File: config.mk
export PLATFORM = ihp-sg13g2
export DESIGN_NAME = mem_port_arbiter_flat
export DESIGN_NICKNAME = d
export VERILOG_FILES = /design/src/rtl/mem_port_arbiter_pkg.sv /design/src/rtl/mem_port_arbiter_if.sv /design/src/rtl/mem_port_arbiter_pick.sv /design/src/rtl/mem_port_arbiter.sv /design/src/flat_wrapper.sv
export SDC_FILE = /design/constraint.sdc
export NUM_CORES = 1
export LEC_CHECK = 0
export BUFFER_PORTS_ARGS = -buffer_cell sg13g2_buf_2
export CORE_ASPECT_RATIO = 1.2
export CORE_MARGIN = 17
export CORE_UTILIZATION = 25
export CTS_BUF_LIST = sg13g2_buf_16
export CTS_CLUSTER_DIAMETER = 80
export DETAILED_ROUTE_END_ITERATION = 10
export GPL_ROUTABILITY_DRIVEN = 0
export GPL_TIMING_DRIVEN = 0
export PLACE_DENSITY_LB_ADDON = 0.05
export SYNTH_ARGS = -nofsm -noshare
export SYNTH_HDL_FRONTEND = slang
export SYNTH_SLANG_ARGS = --single-unit
File: constraint.sdc
create_clock -name clk -period 4.3 [get_ports clk]
set_input_delay 0.86 -clock clk [delete_from_list [all_inputs] [get_ports clk]]
set_output_delay 0.86 -clock clk [all_outputs]
set_load 0.005 [all_outputs]
File: src/rtl/mem_port_arbiter_pkg.sv
// Shared types for the Ram-port arbiter: FSM states, latched request record, size limit.
package mem_arb_pkg;

  localparam int MAX_REQ = 8;

  typedef enum logic [1:0] {
    IDLE   = 2'd0,
    ACCESS = 2'd1,
    ACK    = 2'd2
  } ArbState;

  typedef struct packed {
    logic        we;
    logic [31:0] addr;
    logic [31:0] wdata;
  } MemReq;

endpackage

File: src/rtl/mem_port_arbiter_if.sv
// Requester handshake plus Ram-side bus of the shared memory port.
// The master modport is the requester/Ram side, the slave modport is the arbiter.
interface mem_port_arbiter_if #(
  parameter int NUM_REQ = 3
);
  localparam int OW = $clog2(NUM_REQ);

  logic [NUM_REQ-1:0]        req;
  logic [NUM_REQ-1:0]        req_we;
  logic [NUM_REQ-1:0][31:0]  req_addr;
  logic [NUM_REQ-1:0][31:0]  req_wdata;
  logic [NUM_REQ-1:0]        ack;
  logic                      err;
  logic [31:0]               rdata;
  logic [OW-1:0]             owner;
  logic                      busy;
  logic [31:0]               mem_addr_bus;
  logic                      write_enable;
  logic [31:0]               bus_to_mem_32;
  logic [31:0]               bus_from_mem_32;

  modport master (
    output req, req_we, req_addr, req_wdata, bus_from_mem_32,
    input  ack, err, rdata, owner, busy, mem_addr_bus, write_enable, bus_to_mem_32
  );

  modport slave (
    input  req, req_we, req_addr, req_wdata, bus_from_mem_32,
    output ack, err, rdata, owner, busy, mem_addr_bus, write_enable, bus_to_mem_32
  );

endinterface

File: src/rtl/mem_port_arbiter_pick.sv
// Combinational winner search: first set request at or above start, wrapping at NUM_REQ.
module arb_pick #(
  parameter  int NUM_REQ = 3,
  localparam int IW      = $clog2(NUM_REQ)
) (
  input  logic [NUM_REQ-1:0] req,
  input  logic [IW-1:0]      start,
  output logic               valid,
  output logic [IW-1:0]      winner
);

  logic [2*NUM_REQ-1:0] dbl;
  logic [2*NUM_REQ-1:0] rot;
  logic [IW-1:0]        off;
  logic [IW:0]          sum;

  // Rotate so bit k of rot is requester (start+k) mod NUM_REQ.
  assign dbl = {req, req};
  assign rot = dbl >> start;

  always_comb begin
    valid = 1'b0;
    off   = '0;
    for (int k = NUM_REQ-1; k >= 0; k--) begin
      if (rot[k]) begin
        valid = 1'b1;
        off   = IW'(k);
      end
    end
  end

  always_comb begin
    sum    = {1'b0, start} + {1'b0, off};
    winner = (sum >= (IW+1)'(NUM_REQ)) ? IW'(sum - (IW+1)'(NUM_REQ)) : IW'(sum);
  end

endmodule

File: src/rtl/mem_port_arbiter.sv
// Shares one 32-bit Ram port between NUM_REQ requesters, one 3-cycle access at a time.
// Define MEM_ARB_ROUND_ROBIN_EN for round-robin arbitration; otherwise lowest index wins.
module mem_port_arbiter
  import mem_arb_pkg::*;
#(
  parameter int          NUM_REQ   = 3,
  parameter logic [31:0] MEM_BYTES = 32'hffff
) (
  input logic              clk,
  input logic              rst,
  mem_port_arbiter_if.slave bus
);

  localparam int OW = $clog2(NUM_REQ);

  ArbState              state_q, state_d;
  MemReq                cur_q, req_sel;
  logic [OW-1:0]        owner_q, start, winner;
  logic                 pick_vld, range_err;
  logic [32:0]          end_addr;
  logic [31:0]          rdata_q;
  logic                 err_q;
  logic [NUM_REQ-1:0]   ack;
  logic [31:0]          mem_addr, mem_wdata;
  logic                 mem_we;

`ifdef MEM_ARB_ROUND_ROBIN_EN
  logic [OW-1:0] rr_ptr_q;

  // Pointer moves past the owner as the access completes, so the next IDLE starts after it.
  always_ff @(posedge clk or posedge rst) begin
    if (rst)                   rr_ptr_q <= '0;
    else if (state_q == ACCESS) rr_ptr_q <= (owner_q == OW'(NUM_REQ-1)) ? '0 : owner_q + OW'(1);
  end
  assign start = rr_ptr_q;
`else
  assign start = '0;
`endif

  arb_pick #(.NUM_REQ(NUM_REQ)) u_pick (
    .req    (bus.req),
    .start  (start),
    .valid  (pick_vld),
    .winner (winner)
  );

  assign req_sel = '{we: bus.req_we[winner], addr: bus.req_addr[winner], wdata: bus.req_wdata[winner]};

  // Writes must fit all four bytes; 33-bit sum keeps addresses near 2^32 from wrapping.
  assign end_addr  = {1'b0, cur_q.addr} + (cur_q.we ? 33'd3 : 33'd0);
  assign range_err = end_addr >= {1'b0, MEM_BYTES};

  always_ff @(posedge clk or posedge rst) begin
    if (rst) state_q <= IDLE;
    else     state_q <= state_d;
  end

  always_comb begin
    state_d = state_q;
    case (state_q)
      IDLE:    if (pick_vld) state_d = ACCESS;
      ACCESS:  state_d = ACK;
      ACK:     state_d = IDLE;
      default: state_d = IDLE;
    endcase
  end

  always_ff @(posedge clk or posedge rst) begin
    if (rst) begin
      owner_q <= '0;
      cur_q   <= '0;
      rdata_q <= '0;
      err_q   <= 1'b0;
    end else begin
      if (state_q == IDLE && pick_vld) begin
        owner_q <= winner;
        cur_q   <= req_sel;
      end
      if (state_q == ACCESS) begin
        rdata_q <= (cur_q.we || range_err) ? 32'h0 : bus.bus_from_mem_32;
        err_q   <= range_err;
      end
    end
  end

  always_comb begin
    mem_addr  = '0;
    mem_wdata = '0;
    mem_we    = 1'b0;
    ack       = '0;
    case (state_q)
      ACCESS: begin
        mem_addr  = cur_q.addr;
        mem_wdata = cur_q.wdata;
        mem_we    = cur_q.we && !range_err;
      end
      ACK:     ack[owner_q] = 1'b1;
      default: ;
    endcase
  end

  assign bus.ack           = ack;
  assign bus.err           = err_q;
  assign bus.rdata         = rdata_q;
  assign bus.owner         = owner_q;
  assign bus.busy          = (state_q != IDLE);
  assign bus.mem_addr_bus  = mem_addr;
  assign bus.write_enable  = mem_we;
  assign bus.bus_to_mem_32 = mem_wdata;

endmodule

File: src/flat_wrapper.sv
// flat-port wrapper written by rule: the top's interface ports become plain ports
module mem_port_arbiter_flat import mem_arb_pkg::*;
#(
  parameter int          NUM_REQ   = 3,
  parameter logic [31:0] MEM_BYTES = 32'hffff
)
  (clk, rst, bus_req, bus_req_we, bus_req_addr, bus_req_wdata, bus_bus_from_mem_32, bus_ack, bus_err, bus_rdata, bus_owner, bus_busy, bus_mem_addr_bus, bus_write_enable, bus_bus_to_mem_32);
  mem_port_arbiter_if #(.NUM_REQ(NUM_REQ)) bus_i ();
  input logic clk;
  input logic rst;
  input wire logic [$bits(bus_i.req)-1:0] bus_req;
  input wire logic [$bits(bus_i.req_we)-1:0] bus_req_we;
  input wire logic [$bits(bus_i.req_addr)-1:0] bus_req_addr;
  input wire logic [$bits(bus_i.req_wdata)-1:0] bus_req_wdata;
  input wire logic [$bits(bus_i.bus_from_mem_32)-1:0] bus_bus_from_mem_32;
  output wire logic [$bits(bus_i.ack)-1:0] bus_ack;
  output wire logic [$bits(bus_i.err)-1:0] bus_err;
  output wire logic [$bits(bus_i.rdata)-1:0] bus_rdata;
  output wire logic [$bits(bus_i.owner)-1:0] bus_owner;
  output wire logic [$bits(bus_i.busy)-1:0] bus_busy;
  output wire logic [$bits(bus_i.mem_addr_bus)-1:0] bus_mem_addr_bus;
  output wire logic [$bits(bus_i.write_enable)-1:0] bus_write_enable;
  output wire logic [$bits(bus_i.bus_to_mem_32)-1:0] bus_bus_to_mem_32;
  assign bus_i.req = bus_req;
  assign bus_i.req_we = bus_req_we;
  assign bus_i.req_addr = bus_req_addr;
  assign bus_i.req_wdata = bus_req_wdata;
  assign bus_i.bus_from_mem_32 = bus_bus_from_mem_32;
  assign bus_ack = bus_i.ack;
  assign bus_err = bus_i.err;
  assign bus_rdata = bus_i.rdata;
  assign bus_owner = bus_i.owner;
  assign bus_busy = bus_i.busy;
  assign bus_mem_addr_bus = bus_i.mem_addr_bus;
  assign bus_write_enable = bus_i.write_enable;
  assign bus_bus_to_mem_32 = bus_i.bus_to_mem_32;
  mem_port_arbiter #(.NUM_REQ(NUM_REQ), .MEM_BYTES(MEM_BYTES)) u_core (.clk(clk), .rst(rst), .bus(bus_i));
endmodule
==> flow_summary.toml <==
[sta]
slew_viol_final = 0
rsz0062_at_grt = "no"
setup_viol = 0
hold_viol = 0
period_share_pct = 57.2
drv_fanout = 1
fmax_ghz = 0.406
relSlewSlack_pct = 88.6
min_period_ns = 2.46
worst_pin_slew_ns = 0.287
finClkSkew_ns = 0.00307
fin_setup_tns_ns = 0

[finish]
nNetsFinal = 1422
layout-drive-gt1-share_pct = 32.0
fin_cells = 1198
diodes = 0
design_area_um2 = 16100
area_growth_pct = 38.2

[critical_path]
slowest_delay_ns = 0.25
worst_setup_path_start_kind = "flip-flop"
worst-path-buf-inv = 7
cpMostUsedCell = "buf_1"
cpMaxStageDelayCell = "buf_1"
r2r_start = "u_core.state_q[1]$_DFFE_PP0P_"
startpoint = "u_core.state_q[1]$_DFFE_PP0P_"
cp_top_family = "buffers and inverters"
critPathArrivalTime_ns = 1.60
worstSetupEndpointType = "primary output"
crit_type = "reg2out"
crit_required_ns = 3.44
path_max_fanout = 8
critical_path.cell_chain = "nand2b_1 -> buf_4 -> inv_1 -> buf_1 -> buf_1 -> buf_1 -> buf_1 -> and2_1 -> buf_2"

[routing]
drc = 0
drt-initial-drc-count = 277
vias = 6791
wl_per_cell_um = 34.7
routed_wl_um = 41600
routed_via_density = 5.67
firstDrtPassIters = 5
ant_nets = 0

[cts]
clk_latency_ns = 0.22
cts_tree = "done"
clkSlewWorstSetupHoldPaths_ns = 0.03
cts_setup_buffers = 0
htreeDepth = 4
root_buffer = "buf_16"
ctsResizeCount = 0
ctsHoldBuffers = 0
clockBufferDepth = 2
cts_buffers = 17
cts.sinks = 102

[die]
die_x_um = 231
ios = 336
std_cell_rows = 62
dieArea_um2 = 62400
tapCellCount = 0
start_util_pct = 25.3
coreArea_um2 = 46000
die_height_um = 270

[synth]
syn-num-nets = 988
syn_area_um2 = 11600
ys.warnings.count = 1
avgSynthCellArea_um2 = 15.4
synth_flop_cell = "dfrbpq_1"
seq_area_frac_synth_pct = 42.9
ys_types = 28
synth_commonest_cells = "a21oi_1 (134), dfrbpq_1 (102), nor2_1 (74)"
synthCells = 756
synth_top_area_cell = "dfrbpq_1"
synth_seq_cells = 102
synthTopCellsByArea = "dfrbpq_1 (43%), a21oi_1 (10%), mux2_1 (10%), nor2b_1 (5.2%), and2_1 (5.0%)"
yosysTopAreaCellShare_pct = 42.9
synth_most_common_cell = "a21oi_1"

[status]
failed_checks = "max-fanout violations"
status = "complete, but fails checks"

[pwr]
p_seq_share_pct = 45.7
p_leak_nw = 1940
vdd_drop_max_mv = 3.72
power.density_nw_per_um2 = 257
p_sw_share_pct = 27.1
clockPowerShare_pct = 21.6
internal_power_mw = 3.01
p_switching_mw = 1.12
pwr-share-comb_pct = 32.7

[placement]
post_dp_cell_area_um2 = 15300
numPortBuffers = 335
dp_cells = 1171
place.detailed.hpwl_um = 35200

[min_path]
min-delay-start = "u_core.bus.rdata[14]$_DFFE_PP0P_"
hold_path.class = "reg2reg"

[global_route]
overflow = 0
antenna_found_initial = 0
grt_pass1_wl_um = 58900
grt_max_degree = 17
grt.total_usage_pct = 8.69
grt_pass1_vias = 7503

[run]
maxCapViolCount = 0
cells by family after synthesis:
kind of cell           count (synthesis)  share of synthesized area, %
DFF                                  102                          42.9
buffers and inverters                 82                          7.17
and+or+nand+nor                      302                          22.6
muxes                                 65                          10.2
AOI/OAI and AO/OA                    205                          17.1
metrics by stage:
stage | power (mW) | worst slack [ns] | utilization [%] | hold WS [ns]
floorplan | 2.63 | 1.48 | - | 0.270
detailed placement | 3.29 | 1.73 | 33.2 | 0.275
global placement | 3.21 | 0.402 | 31.9 | 0.271
finish | 4.13 | 1.84 | 35.0 | 0.278
CTS | 4.19 | 1.73 | 35.0 | 0.283
global route | 4.37 | 1.61 | 35.0 | 0.294
layer usage:
metal,track usage (%),vias to the layer above,wire [um]
Metal5,0,-,0
Metal4,0.120,0,1340
Metal1,-,3563,-
Metal3,14.6,96,19300
Metal2,20.8,3132,20900
cell usage in the layout (no fill, tap or decap):
cell type / instances
a22oi_1: 3
nor4_1: 3
or4_1: 1
or3_2: 1
buf_1: 121
nor2_1: 74
a21o_1: 34
nor3_1: 6
buf_8: 3
buf_16: 20
or2_1: 1
inv_1: 20
dlygate4sd2_1: 2
buf_4: 7
nand2b_1: 2
dfrbpq_1: 102
o21ai_1: 34
nor2b_1: 67
and4_1: 1
nand2_1: 37
nand3_1: 6
mux2_2: 1
nand4_1: 37
mux2_1: 64
buf_2: 351
and3_1: 2
and2_1: 64
a21oi_1: 134
cell type report:
| cell class | count | area [um^2] |
|---|---|---|
| Fill cell | 3150 | 29900 |
| Multi-Input combinational cell | 572 | 5800 |
| Sequential cell | 102 | 5000 |
| Timing Repair Buffer | 415 | 3620 |
| Buffer | 72 | 780 |
| Clock buffer | 17 | 771 |
| Clock inverter | 10 | 54.4 |
| Inverter | 10 | 54.4 |
sequential cells by signal, indices dropped and copies added, names as in the netlist:
register	count
u_core.cur_q	65
u_core.bus.rdata	32
u_core.bus.owner	2
u_core.state_q	2
u_core.bus.err	1
power by group through the flow:
stage / sequential (mW) / combinational (mW) / clock, mW
after floorplan: 1.84 / 0.795 / 0
after detailed placement: 1.90 / 1.38 / 0
after global placement: 1.92 / 1.30 / 0
final: 1.89 / 1.35 / 0.891
after global routing: 1.93 / 1.50 / 0.946
after CTS: 1.90 / 1.38 / 0.915
path summary, 6_finish.rpt:
check                           slack [ns]                          endpoint  cells past startpoint
max in group asynchronous             2.25  u_core.bus.rdata[11]$_DFFE_PP0P_                      6
min in group asynchronous             1.12      u_core.cur_q[32]$_DFFE_PP0P_                      3
worst max register to register        2.61      u_core.cur_q[27]$_DFFE_PP0P_                      8
worst min-delay path                  0.28  u_core.bus.rdata[14]$_DFFE_PP0P_                      2
worst min register to register        0.28  u_core.bus.rdata[14]$_DFFE_PP0P_                      2
worst max-delay path                  1.84              bus_mem_addr_bus[19]                      9
worst reg2reg max path, delay by kind of cell, from the launching register on:
family	cells	stage delay, ns
and+or+nand+nor	2	0.30
buffers and inverters	5	0.87
DFF	1	0.18
muxes	1	0.22
Note: power is estimated with default switching activity, not from simulation.
